$ cat src/rtl/multi_timer.sv
// Bridge-mapped peripheral with NCH independent down-counting timer channels,
// each with one-shot/auto-reload modes, interrupt mask and sticky PEND/OVR status.
module multi_timer #(
    parameter int NCH   = 2,
    parameter int CNT_W = 32
) (
    input  logic           clk,
    input  logic           reset,
    input  logic [31:0]    Addr,
    input  logic [31:0]    DataIn,
    input  logic           We,
    output logic [31:0]    DataOut,
    output logic [NCH-1:0] IntReq,
    output logic           IntAny
);

    localparam logic [1:0] REG_CTRL   = 2'd0;
    localparam logic [1:0] REG_PRESET = 2'd1;
    localparam logic [1:0] REG_COUNT  = 2'd2;
    localparam logic [1:0] REG_STATUS = 2'd3;
    localparam logic [1:0] MODE_AUTO  = 2'b01;

    typedef enum logic [1:0] {
        ST_IDLE,
        ST_LOAD,
        ST_CNT
    } state_e;

    logic [1:0] reg_sel;
    logic [2:0] ch_sel;
    logic       unused_bits;

    assign reg_sel     = Addr[3:2];
    assign ch_sel      = Addr[6:4];
    assign unused_bits = ^{Addr[31:7], Addr[1:0], DataIn};

    state_e           state_q  [NCH];
    state_e           state_d  [NCH];
    logic             en_q     [NCH];
    logic             en_d     [NCH];
    logic [1:0]       mode_q   [NCH];
    logic [1:0]       mode_d   [NCH];
    logic             im_q     [NCH];
    logic             im_d     [NCH];
    logic [CNT_W-1:0] preset_q [NCH];
    logic [CNT_W-1:0] preset_d [NCH];
    logic [CNT_W-1:0] count_q  [NCH];
    logic [CNT_W-1:0] count_d  [NCH];
    logic             pend_q   [NCH];
    logic             pend_d   [NCH];
    logic             ovr_q    [NCH];
    logic             ovr_d    [NCH];

    // A channel index >= NCH never matches any c, so those accesses fall through.
    always_comb begin
        // NOTE: every next-state signal gets its hold value first, so no path leaves it unassigned (no latches).
        for (int c = 0; c < NCH; c++) begin
            state_d[c]  = state_q[c];
            en_d[c]     = en_q[c];
            mode_d[c]   = mode_q[c];
            im_d[c]     = im_q[c];
            preset_d[c] = preset_q[c];
            count_d[c]  = count_q[c];
            pend_d[c]   = pend_q[c];
            ovr_d[c]    = ovr_q[c];

            if (We && (ch_sel == 3'(c))) begin
                case (reg_sel)
                    REG_CTRL: begin
                        en_d[c]   = DataIn[0];
                        mode_d[c] = DataIn[2:1];
                        im_d[c]   = DataIn[3];
                    end
                    REG_PRESET: preset_d[c] = DataIn[CNT_W-1:0];
                    REG_STATUS: begin
                        if (DataIn[0]) pend_d[c] = 1'b0;
                        if (DataIn[1]) ovr_d[c]  = 1'b0;
                    end
                    default: ;
                endcase
            end

            // Hardware updates come after the software write so a same-edge expiry wins.
            case (state_q[c])
                ST_IDLE: begin
                    if (en_d[c]) state_d[c] = ST_LOAD;
                end
                ST_LOAD: begin
                    if (preset_q[c] == '0) begin
                        en_d[c]    = 1'b0;
                        state_d[c] = ST_IDLE;
                    end else begin
                        count_d[c] = preset_q[c];
                        state_d[c] = ST_CNT;
                    end
                end
                ST_CNT: begin
                    if (!en_q[c]) begin
                        state_d[c] = ST_IDLE;
                    end else begin
                        count_d[c] = count_q[c] - CNT_W'(1);
                        if (count_q[c] == CNT_W'(1)) begin
                            pend_d[c] = 1'b1;
                            if (pend_q[c]) ovr_d[c] = 1'b1;
                            if (mode_q[c] != MODE_AUTO) begin
                                en_d[c]    = 1'b0;
                                state_d[c] = ST_IDLE;
                            end else if (!en_d[c]) begin
                                state_d[c] = ST_IDLE;
                            end else begin
                                state_d[c] = ST_LOAD;
                            end
                        end
                    end
                end
                default: state_d[c] = ST_IDLE;
            endcase
        end
    end

    always_ff @(posedge clk) begin
        // NOTE: sequential state uses non-blocking assignments; reset is synchronous, so it also overrides a same-edge write.
        if (!reset) begin
            for (int c = 0; c < NCH; c++) begin
                state_q[c]  <= ST_IDLE;
                en_q[c]     <= 1'b0;
                mode_q[c]   <= 2'b00;
                im_q[c]     <= 1'b0;
                preset_q[c] <= '0;
                count_q[c]  <= '0;
                pend_q[c]   <= 1'b0;
                ovr_q[c]    <= 1'b0;
            end
        end else begin
            for (int c = 0; c < NCH; c++) begin
                state_q[c]  <= state_d[c];
                en_q[c]     <= en_d[c];
                mode_q[c]   <= mode_d[c];
                im_q[c]     <= im_d[c];
                preset_q[c] <= preset_d[c];
                count_q[c]  <= count_d[c];
                pend_q[c]   <= pend_d[c];
                ovr_q[c]    <= ovr_d[c];
            end
        end
    end

    always_comb begin
        DataOut = '0;
        for (int c = 0; c < NCH; c++) begin
            if (ch_sel == 3'(c)) begin
                case (reg_sel)
                    REG_CTRL:   DataOut = {28'd0, im_q[c], mode_q[c], en_q[c]};
                    REG_PRESET: DataOut = 32'(preset_q[c]);
                    REG_COUNT:  DataOut = 32'(count_q[c]);
                    REG_STATUS: DataOut = {30'd0, ovr_q[c], pend_q[c]};
                    default:    DataOut = '0;
                endcase
            end
        end
    end

    always_comb begin
        IntReq = '0;
        for (int c = 0; c < NCH; c++) begin
            IntReq[c] = pend_q[c] & im_q[c];
        end
        IntAny = |IntReq;
    end

endmodule

$ cat config.mk
export PLATFORM = ihp-sg13g2
export DESIGN_NAME = multi_timer
export DESIGN_NICKNAME = d
export VERILOG_FILES = /design/src/rtl/multi_timer.sv
export SDC_FILE = /design/constraint.sdc
export NUM_CORES = 1
export LEC_CHECK = 0
export BUFFER_PORTS_ARGS = -buffer_cell sg13g2_buf_2
export CAP_MARGIN = 20
export CORE_ASPECT_RATIO = 1.1
export CORE_MARGIN = 25
export CORE_UTILIZATION = 54
export DETAILED_ROUTE_END_ITERATION = 10
export MAX_ROUTING_LAYER = Metal4
export PLACE_DENSITY = 0.79
export SYNTH_ARGS = -nofsm -noshare
export SYNTH_HDL_FRONTEND = slang
export SYNTH_SLANG_ARGS = --single-unit
$ cat constraint.sdc
create_clock -name clk -period 1.5 [get_ports clk]
set_clock_uncertainty 0.1 [all_clocks]
set_input_delay 0.075 -clock clk [delete_from_list [all_inputs] [get_ports clk]]
set_output_delay 0.075 -clock clk [all_outputs]
set_load 0.005 [all_outputs]
=== Yosys cells after proc, flatten, opt, wreduce, memory -nomap -nowiden ===
Memories as Yosys holds them, arrays and structs flattened.
Cells that the tools add are included.

* Bitwise operators: 18
* Shift-type cells: 0
* Eq/ne operators: 12
* Reduce and logical (&&, ||, !) cells: 9
* Magnitude comparators: 0
* Muxes and demuxes: 94
* $add $sub $neg: 2
* $mul: 0
* Divide/modulo/power cells: 0

{| class="wikitable"
|+ Operator list
! cell !! count
|-
| $mux W32 || 14
|-
| $pmux W32 S4 || 2
|-
| $pmux W32 S2 || 2
|-
| $eq A32 B1 Y1 const B || 2
|-
| $logic_not A32 Y1 || 2
|-
| $sub A32 B1 Y32 const B || 2
|-
| $mux W1 || 56
|-
| $mux W2 || 16
|-
| $or A1 B1 Y1 || 16
|-
| $pmux W2 S3 || 2
|-
| $eq A2 B2 Y1 const B || 4
|-
| $eq A2 B1 Y1 const B || 3
|-
| $logic_not A2 Y1 || 3
|-
| $ne A2 B1 Y1 const B || 2
|-
| $pmux W1 S2 || 2
|-
| $eq A3 B1 Y1 const B || 1
|-
| $logic_not A3 Y1 || 1
|-
| $and A1 B1 Y1 || 2
|-
| $logic_and A1 B1 Y1 || 2
|-
| $reduce_or A2 Y1 || 1
|}

* ROM bits: 0
* Word-level logic and storage cells: 143
* RAM bits: 144
* Output and inout bits: 35
* Memories kept: 8
* Input port bits: 67
* Bits in registers: 0
* Latch bits: 0

{| class="wikitable"
|+ Memories
! memory !! depth !! width !! rd ports !! clocked after memory_dff !! wr ports !! RTL line !! RTL
|-
| count_q || 2 || 32 || 2 || 0 || 2 || 47 || <nowiki>logic [CNT_W-1:0] count_q [NCH];</nowiki>
|-
| preset_q || 2 || 32 || 2 || 0 || 2 || 45 || <nowiki>logic [CNT_W-1:0] preset_q [NCH];</nowiki>
|-
| mode_q || 2 || 2 || 2 || 0 || 2 || 41 || <nowiki>logic [1:0] mode_q [NCH];</nowiki>
|-
| state_q || 2 || 2 || 2 || 0 || 2 || 37 || <nowiki>state_e state_q [NCH];</nowiki>
|-
| en_q || 2 || 1 || 2 || 0 || 2 || 39 || <nowiki>logic en_q [NCH];</nowiki>
|-
| im_q || 2 || 1 || 2 || 0 || 2 || 43 || <nowiki>logic im_q [NCH];</nowiki>
|-
| +2 memories || - || - || - || - || - || - ||
|}

=== Logic depth before layout (Yosys ltp) ===
Gate-level depths: netlist of the first run.

* Word-level depth: 9
* Gate-level depth with buffers: 9
* Gate-level depth less buffers: 6

=== Worst setup path before layout of the first run ===
OpenSTA, ideal clock, no wires.

* Path kind: register to register
* Start point: mem count_q[0][9]
* End point: mem count_q[0][27]
* Buffers on the path: 2
* Required time: 1.281 ns
* Arrival time: 1.210 ns
* Clock period less this slack: 1.429 ns
* Slack: 0.071 ns
* Library setup time: 0.119 ns
* Cell stages (with the launch flop): 9
* Cell sequence: dfrbpq_1 > buf_8 > nor4_2 > nand3_1 > buf_1 > or4_1 > o21ai_1 > a21oi_1 > a21o_1

{| class="wikitable"
|+ RTL lines
! item !! RTL line
|-
| start, declared || 47
|}

==> out/qor.yml, run 1 <==
cts:
  cts_buffer_depth: 3
  cts_num_sinks: 144
  clk_latency_ps: 380
  cts_root_buffer: "buf_8"
  htreeDepth: 5
  path_clk_slew_ps: 30
  numCtsBuffers: 49
  cts_tree: "done"
place:
  port-buffer-count: 74
  pre_cts_ws_ps: -94.0
  hpwl_um: 33900
  gp_congestion: 0.659
  dp_cells: 1555
timing:
  fin_crit_ps: 1550
  drv_fanout: 1
  maxSlewViolCount: 0
  fmax_mhz: 644
  layout_setup_ws_ps: -53.5
  finalCritPeriodShare_pct: 104
  tightest_slew_ps: 281
  finalHoldViolations: 0
  maxSlewHeadroom_pct: 88.8
  rsz0062_at_grt: "true"
  setup_viol: 44
worst_setup_path:
  path_cells: "nor4_2 -> nand2_1 -> or4_1 -> a21oi_2 -> buf_8 -> buf_16 -> o21ai_1 -> a21oi_1"
  cp_slowest_cell: "or4_1"
  r2r_slack_ps: -50
  critPathKind: "reg2reg"
  path_max_fanout: 8
  start_kind: "flop"
  critPathCaptureType: "flop"
  crit_required_ps: 1640
  r2r_start: "preset_q[0][34]$_SDFFE_PN0P_"
  r2r_end: "count_q[0][46]$_SDFFE_PN0P_"
  reg2reg_depth: 8
  cpPeakStageDelay_ps: 300
  arrival_ps: 1690
drt:
  vias: 11100
  antenna_left: 0
  wl_um: 47300
  wl_per_cell_um: 28.1
  viasPerCell: 6.56
  drt_iter0_markers: 1010
  drc: 0
  drt_pass1_iterations: 5
synth:
  ys_seq_elements: 144
  synth_ff_type: "dfrbpq_1"
  synthCells: 1178
  synth_area_mm2: 0.0167
  syn_area_per_cell_um2: 14.1
  ys_warn_count: 1
  ys_seq_area_share_pct: 42.4
  yosys.cell_types.count: 37
floorplan:
  pin_count: 102
  rows: 48
  die_y_um: 234
  core_mm2: 0.0302
  die_w_um: 217
  nWellTaps: 0
  start_util_pct: 55.1
  die_area_mm2: 0.0509
global_routing:
  track_usage_pct: 16.4
  grt_max_degree: 17
  antenna_found_initial: 0
  grt-ovfl-total: 0
  grt_pass1_vias: 10100
  grt_pass1_wl_um: 69900
min_path:
  min_path_cells: 5
  hold_class: "in2reg"
  min_from: "Addr[5]"
  holdPathEnd: "ovr_q[0][1]$_SDFF_PN0_"
finish:
  antenna_cells: 0
  multi_input_area_mm2: 0.00883
  fillers: 1238
  drive_gt1_share_pct: 16.3
  ff_latch_area_mm2: 0.00707
  utilization_pct: 75.6
  instances_no_fill: 1686
  nNetsFinal: 1739
  area_growth_pct: 37.2
pwr:
  vdd_drop_max_mv: 9.39
  p_per_area_mw_per_mm2: 450
  leakagePower_nw: 643
  power_w: 0.0103
run_status:
  status: "complete, but fails checks"
  violations: "max-fanout violations, negative setup slack"
flow_run:
  cap_violations: 0
## per-stage QoR
stage                     setup TNS [ps]  instance area (µm²)  hold slack [ps]
after detailed placement           -2290                19700              161
after CTS                              0                22100             19.6
after floorplan                        0                17700             80.8
after global routing               -5340                22900              101
final                              -1020                22900             65.1
after global placement              -134                19700              154
## layout make-up
cell class | instances | area share [%]
tie | 144 | 4.57
multi-input combinational | 879 | 38.6
inverter | 33 | 0.786
clock buffer | 49 | 6.58
sequential | 144 | 30.9
clock inverter | 16 | 0.381
timing repair buffer | 421 | 18.1
## metal layers
layer | global-route usage, % | vias up | wire length [µm]
Metal1 | - | 5133 | -
Metal3 | 15.4 | 842 | 17400
Metal2 | 32.5 | 5079 | 23800
Metal5 | - | - | 0
Metal4 | 1.64 | 0 | 6130
## what timing repair did
item	in CTS	in global routing
hold endpoints to repair	80	0
resized for setup	13	98
pin swaps	6	105
endpoints found under the setup margin	58	85
hold buffers	35	0
setup buffers	11	23
## state kept, by name, summed over array words and instances, names as in the netlist
signal and count:
count_q 64, state_q 4, ovr_q 2, en_q 2
im_q 2, preset_q 64, mode_q 4, pend_q 2
## cell families (layout without fill, tap and decap cells)
kind of cell    after synthesis  in the layout  share of synthesized area [%]
simple gates                481            481                           26.0
compound gates              377            377                           22.0
buf+inv                     154            519                           6.84
flops                       144            144                           42.4
mux                          20             20                           2.67
other cells                   1            144                         0.0436
xor+xnor                      1              1                         0.0872
## cells in the final DEF, fill, tap and decap left out, types with 11 or more instances in the layout
cell	netlist	routed
buf_1	101	241
tiehi	1	144
a21oi_1	157	142
dfrbpq_1	144	136
nand2_1	133	122
o21ai_1	115	115
buf_2	15	114
nand2b_1	103	103
a22oi_1	83	83
buf_8	2	56
nor2_1	51	49
inv_1	33	49
dlygate4sd3_1	0	35
or2_1	26	26
nor4_2	7	25
and2_1	25	24
nor3_1	30	24
buf_16	0	20
a21oi_2	2	17
nand3_1	17	17
mux2_1	15	15
nor2b_1	15	14
nor4_1	32	14
nand2_2	2	13
nand4_1	13	13
a21o_1	12	11
## synth_stat cells, drive strengths merged (8+ instances only)
master | number | area (µm²)
nand4 | 13 | 142
a22oi | 83 | 900
or4 | 9 | 131
dfrbpq | 144 | 7050
o21ai | 115 | 1040
and2 | 25 | 227
a21oi | 159 | 1450
nor3 | 31 | 288
a21o | 13 | 167
nor4 | 39 | 501
mux2 | 16 | 292
nand3 | 17 | 154
or3 | 8 | 102
buf | 121 | 960
inv | 33 | 180
or2 | 26 | 236
nor2b | 15 | 136
nor2 | 53 | 392
nand2 | 135 | 987
nand2b | 103 | 934
## critical path: cells and delay by family, from the launching register on
family / cells / cell delay [ps]
buffers and inverters: 2 / 230
AO/OA/AOI/OAI: 3 / 260
flip-flops: 1 / 190
AND/OR/NAND/NOR: 3 / 630
## worst max path at each step
stage | startpoint | end | slack, ps | cells after the start
final | preset_q[0][34]$_SDFFE_PN0P_ | count_q[0][46]$_SDFFE_PN0P_ | -50 | 8
after global routing | preset_q[0][34]$_SDFFE_PN0P_ | count_q[0][46]$_SDFFE_PN0P_ | -130 | 8
after CTS | preset_q[0][6]$_SDFFE_PN0P_ | count_q[0][22]$_SDFFE_PN0P_ | 9 | 10
after detailed placement | preset_q[0][47]$_SDFFE_PN0P_ | count_q[0][33]$_SDFFE_PN0P_ | -90 | 8
after global placement | preset_q[0][42]$_SDFFE_PN0P_ | count_q[0][35]$_SDFFE_PN0P_ | -20 | 8
after floorplan | count_q[0][9]$_SDFFE_PN0P_ | count_q[0][27]$_SDFFE_PN0P_ | 70 | 8
## power by group
group          switching [W]  internal (W)
registers         0.00000656       0.00522
clock network        0.00145       0.00319
logic               0.000251      0.000169
total                0.00170       0.00858
Power figures use the tool's default switching activity.
==> run 2: changes to the inputs <==
- CELL_PAD_IN_SITES_DETAIL_PLACEMENT: unset -> 1
- CELL_PAD_IN_SITES_GLOBAL_PLACEMENT: unset -> 2
- CORE_UTILIZATION: 54 -> 35
- GPL_TIMING_DRIVEN: unset -> 1
- PLACE_DENSITY: 0.79 -> 0.8
==> run 2 against run 1 <==
Effect of this change:
- the run still ends with max-fanout violations, negative setup slack unresolved
- clock-buffer cell count unchanged
- critical path depth unchanged
- highest routed layer unchanged
- via count decreased by 8.2%
- utilization decreased by 27 points
- global-route usage decreased by 3.7 points
- largest power group unchanged
- worst hold slack got worse by 3.8 ps
- non-clock buffer count increased by 4
- combinational power about the same
- critical endpoint is now count_q[0][20]$_SDFFE_PN0P_
- sequential share of layout area decreased by 0.10 points
==> out/qor.yml, run 2 (same netlist as run 1, synthesis figures left out) <==
drt:
  drc: 0  # unchanged
  drt_iter0_markers: 598  # -41%
  wl_um: 50800  # +7.4%
  routed-wl-metal3_um: 19200  # +10%
  wl_per_cell_um: 30.1  # +7.1%
  dr_wl_metal4_um: 2110  # -66%
  viasPerCell: 6.01  # -8.4%
  drt_pass1_iterations: 5  # unchanged
  antenna_left: 0  # unchanged
  drt-metal2-wl_um: 29500  # +24%
  vias: 10200  # -8.2%
min_path:
  hold_class: "in2reg"
global_routing:
  grt-ovfl-total: 0  # unchanged
  track_usage_pct: 12.8  # -3.7 points
  grt_pass1_vias: 10500  # +3.7%
  grt_pass1_wl_um: 75800  # +8.5%
  grt_max_degree: 17  # unchanged
  antenna_found_initial: 0  # unchanged
finish:
  drive_gt1_share_pct: 15.4  # -0.81 points
  fillers: 3365  # +170%
  area_growth_pct: 37.5
  final_common_cell: "buf_1"
  antenna_cells: 0  # unchanged
  largestRegisters: "count_q (64), preset_q (64)"
  layout_common_cells: "buf_1, a21oi_1, tiehi"
  nNetsFinal: 1743  # +0.23%
cts:
  cts_tree: "done"
  numCtsBuffers: 49  # unchanged
  path_clk_slew_ps: 30  # about the same
  htreeDepth: 5  # unchanged
  cts_num_sinks: 144  # unchanged
  cts_buffer_depth: 3  # unchanged
  clk_latency_ps: 370  # about the same
  cts_root_buffer: "buf_8"
floorplan:
  pin_count: 102  # unchanged
  die_w_um: 258  # +19%
  die_y_um: 279  # +19%
  die_area_mm2: 0.0719  # +41%
  core_mm2: 0.0470  # +56%
  nWellTaps: 0  # unchanged
  rows: 60  # +25%
  start_util_pct: 35.4  # -20 points
flow_run:
  cap_violations: 0  # unchanged
run_status:
  violations: "max-fanout violations, negative setup slack"
  status: "complete, but fails checks"
worst_setup_path:
  critical_path.most_common_cell: "buf_2"
  critPathKind: "reg2reg"
  arrival_ps: 1690  # about the same
  crit_required_ps: 1620  # -20 ps
  path_max_fanout: 3  # -5
  start_kind: "flop"
  path_cells: "nor4_2 -> buf_2 -> nand4_1 -> o21ai_1 -> buf_2 -> nand3_1 -> nor2b_1 -> a221oi_1"
  critPathCaptureType: "flop"
  cpPeakStageDelay_ps: 190  # -110 ps
  cp_slowest_cell: "dfrbpq_2"
pwr:
  vdd_drop_max_mv: 14.5  # +55%
  leakagePower_nw: 1480  # +130%
  p_per_area_mw_per_mm2: 450  # about the same
timing:
  fmax_mhz: 637  # -1.1%
  drv_fanout: 1  # unchanged
  layout_setup_ws_ps: -71.0  # -17.5 ps
  maxSlewHeadroom_pct: 88.3  # -0.51 points
  maxSlewViolCount: 0  # unchanged
  finalCritPeriodShare_pct: 105  # +1.2 points
  fin_crit_ps: 1570  # +17.5 ps
  rsz0062_at_grt: "true"
  tightest_slew_ps: 294  # +12.8 ps
  finalHoldViolations: 0  # unchanged
  whs_ps: 61.4  # -3.78 ps
  setup_viol: 49  # +11%
place:
  gp_congestion: 0.558  # -15%
  hpwl_um: 39900  # +18%
  pre_cts_ws_ps: -138  # -44.3 ps
  port-buffer-count: 74  # unchanged
==> run 2: worst paths after layout <==
check,start,endpoint,slack [ps],depth (start not counted)
worst max-delay path,preset_q[0][26]$_SDFFE_PN0P_,count_q[0][20]$_SDFFE_PN0P_,-70,8
worst min-delay path,Addr[2],preset_q[0][30]$_SDFFE_PN0P_,60,6
worst max register to register,preset_q[0][26]$_SDFFE_PN0P_,count_q[0][20]$_SDFFE_PN0P_,-70,8
worst min register to register,state_q[0][0]$_SDFFE_PN0P_,state_q[0][0]$_SDFFE_PN0P_,190,1
==> run 2: power by group <==
group	switching [W]	internal [W]
Combinational	0.000245	0.000172
Sequential	0.00000599	0.00522
Clock	0.00147	0.00319
Total	0.00172	0.00859
==> run 2: routing by layer <==
metal / track usage, % / up-vias / share of wire (%)
Metal3: 12.6 / 252 / 38
Metal5: - / - / 0
Metal4: 0.248 / 0 / 4.2
Metal1: - / 5137 / -
Metal2: 25.6 / 4762 / 58
==> run 2: repair_timing <==
| item | CTS | global route |
|---|---|---|
| setup buffers | 4 | 13 |
| hold buffers | 36 | 0 |
| pin swaps | 26 | 96 |
| gates cloned | 0 | 0 |
| endpoints found under the hold margin | 80 | 0 |
| gates resized for setup | 24 | 62 |
| endpoints found under the setup margin | 62 | 72 |
==> run 2: area by class of cell <==
cell class / count / area, µm² / share of cell area (%)
Tie cell: 144 / 1050 / 4.56
Clock inverter: 16 / 87.1 / 0.380
Clock buffer: 49 / 1500 / 6.57
Sequential cell: 144 / 7060 / 30.8
Inverter: 33 / 180 / 0.784
Multi-Input combinational cell: 879 / 8730 / 38.1
Timing Repair Buffer: 425 / 4290 / 18.7
==> run 2: stage by stage <==
step / TNS, ps / area, µm² / utilization [%] / total power [W] / cells
2_1_floorplan: 0 / 17700 / - / 0.00545 / 1321
3_3_place_gp: -3590 / 20000 / 42.4 / 0.00560 / 1575
3_5_place_dp: -4950 / 20000 / 42.5 / 0.00560 / 1576
4_1_cts: -292 / 22400 / 47.5 / 0.0103 / 1681
5_1_grt: -6300 / 22900 / 48.7 / 0.0106 / 1690
6_report: -1520 / 22900 / 48.7 / 0.0103 / 1690
==> run 2: critical path, delay by kind of cell, from the launching register on <==
kind	cells	cell delay, ps
DFF	1	190
and+or+nand+nor	4	540
AOI/OAI and AO/OA	2	330
buffers and inverters	2	260
==> run 3: changes to the inputs <==
- MAX_ROUTING_LAYER: Metal4 -> unset
- PLACE_DENSITY: 0.8 -> unset
- PLACE_DENSITY_LB_ADDON: unset -> 0.1
==> run 3 against run 2 <==
Effect of this change:
- the flow still finishes with violations (max-fanout violations, negative setup slack)
- non-clock buffer count up 11
- wire length down 0.55%
- final cell count up 0.65%
- utilization up 0.30 points
- critical endpoint is now count_q[0][26]$_SDFFE_PN0P_
==> out/qor.yml, run 3 (same netlist as run 1, synthesis figures left out) <==
run_status:
  status: "complete, but fails checks"
  violations: "max-fanout violations, negative setup slack"
flow_run:
  cap_violations: 0  # unchanged
drt:
  drc: 0  # unchanged
  wl_um: 50500  # -0.55%
  wl_per_cell_um: 29.7  # -1.2%
  drt_pass1_iterations: 4  # -1
  routed-wl-metal3_um: 21000  # +9.3%
  vias: 9884  # -2.6%
  viasPerCell: 5.81  # -3.3%
  antenna_left: 0  # unchanged
  drt-metal2-wl_um: 28300  # -3.9%
  drt_iter0_markers: 474  # -21%
  dr_wl_metal4_um: 1190  # -44%
worst_setup_path:
  critPathCaptureType: "flop"
  crit_required_ps: 1660  # +40 ps
  path_max_fanout: 5  # +2
  r2r_slack_ps: -60  # about the same
  start_kind: "flop"
  critPathKind: "reg2reg"
  arrival_ps: 1720  # +30 ps
floorplan:
  rows: 60  # unchanged
  pin_count: 102  # unchanged
  start_util_pct: 35.4  # unchanged
  die_y_um: 279  # unchanged
  die_w_um: 258  # unchanged
  core_mm2: 0.0470  # unchanged
  die_area_mm2: 0.0719  # unchanged
  nWellTaps: 0  # unchanged
place:
  port-buffer-count: 74  # unchanged
  hpwl_um: 40500  # +1.4%
  pre_cts_ws_ps: -93.4  # +44.9 ps
  gp_congestion: 0.482  # -14%
global_routing:
  track_usage_pct: 9.23  # -3.5 points
  grt_pass1_wl_um: 75200  # -0.85%
  metal3_usage_pct: 14.1  # +1.5 points
  gr-max-usage-layer: "Metal2"
  grt_use_metal2_pct: 23.8  # -1.8 points
  grt_max_degree: 17  # unchanged
  grt_util_metal4_pct: 0.0363  # -0.21 points
  antenna_found_initial: 0  # unchanged
  grt_pass1_vias: 10500  # +0.39%
  grt-ovfl-total: 0  # unchanged
timing:
  drv_fanout: 1  # unchanged
  maxSlewViolCount: 0  # unchanged
  finalHoldViolations: 0  # unchanged
  rsz0062_at_grt: "true"
  fmax_mhz: 640  # +0.48%
  maxSlewHeadroom_pct: 88.9  # +0.63 points
  layout_setup_ws_ps: -63.5  # +7.54 ps
  finalCritPeriodShare_pct: 104  # -0.50 points
  tightest_slew_ps: 278  # -15.8 ps
  fin_crit_ps: 1560  # -7.54 ps
  setup_viol: 22  # -55%
finish:
  nNetsFinal: 1754  # +0.63%
  drive_gt1_share_pct: 16.3  # +0.84 points
  largestRegisters: "count_q (64), preset_q (64)"
  layout_common_cells: "buf_1, tiehi, a21oi_1"
  antenna_cells: 0  # unchanged
  area_growth_pct: 38.4
  final_common_cell: "buf_1"
cts:
  cts_buffer_depth: 3  # unchanged
  htreeDepth: 5  # unchanged
  cts_root_buffer: "buf_8"
  cts_tree: "done"
  cts_num_sinks: 144  # unchanged
  numCtsBuffers: 49  # unchanged
  path_clk_slew_ps: 30  # about the same
  clk_latency_ps: 370  # about the same
pwr:
  power_w: 0.0103  # +0.19%
  p_per_area_mw_per_mm2: 448  # -0.43%
  vdd_drop_max_mv: 19.7  # +36%
  leakagePower_nw: 1470  # -0.22%
min_path:
  hold_class: "in2reg"
[run 3: layer usage]
layer   part of all wire (%)  vias up
Metal5                     0        -
Metal4                   2.4        0
Metal1                     -     5140
Metal2                    56     4603
Metal3                    42      141
[run 3: critical path, cell delays in order, from the launching register on]
cell	delay (ps)
dfrbpq_1	180
nor4_1	180
buf_2	130
nand4_1	120
o21ai_1	190
buf_2	160
buf_2	100
mux2_1	150
o21ai_1	80
inv_1	40
[run 3: report_power, final]
part / switching (W) / internal, W
Combinational: 0.000242 / 0.000178
Sequential: 0.00000649 / 0.00522
Clock: 0.00149 / 0.00319
[run 3: path summary, 6_finish.rpt]
kind	start	endpoint	depth (start not counted)
max	preset_q[0][23]$_SDFFE_PN0P_	count_q[0][26]$_SDFFE_PN0P_	9
min	Addr[6]	ovr_q[0][1]$_SDFF_PN0_	5
max reg2reg	preset_q[0][23]$_SDFFE_PN0P_	count_q[0][26]$_SDFFE_PN0P_	9
min reg2reg	state_q[0][0]$_SDFFE_PN0P_	state_q[0][0]$_SDFFE_PN0P_	1
[run 3: area by class of cell]
class,instances,area [µm²]
fillers,3364,24000
multi-input cells,879,8810
flip-flops and latches,144,7060
repair buffers,436,4370
clock buffers,49,1500
tie cells,144,1050
inverters,33,180
clock inverters,16,87.1
[run 3: timing repair]
item / 4_1_cts / 5_1_grt
hold buffers: 35 / 0
setup endpoints to repair: 61 / 66
pin swaps: 12 / 62
setup buffers: 2 / 18
endpoints found under the hold margin: 78 / 0
resized for setup: 21 / 65
[run 3: stage by stage]
| stage | cells | util [%] | setup TNS, ps | hold WS, ps | instance area (µm²) |
|---|---|---|---|---|---|
| detailed placement | 1582 | 42.8 | -2080 | 166 | 20100 |
| global placement | 1582 | 42.8 | -856 | 163 | 20100 |
| CTS | 1684 | 47.8 | -87.2 | 23.5 | 22500 |
| floorplan | 1321 | - | 0 | 80.8 | 17700 |
| finish | 1701 | 49.0 | -578 | 65.4 | 23000 |
| global route | 1701 | 49.0 | -3590 | 50.5 | 23000 |
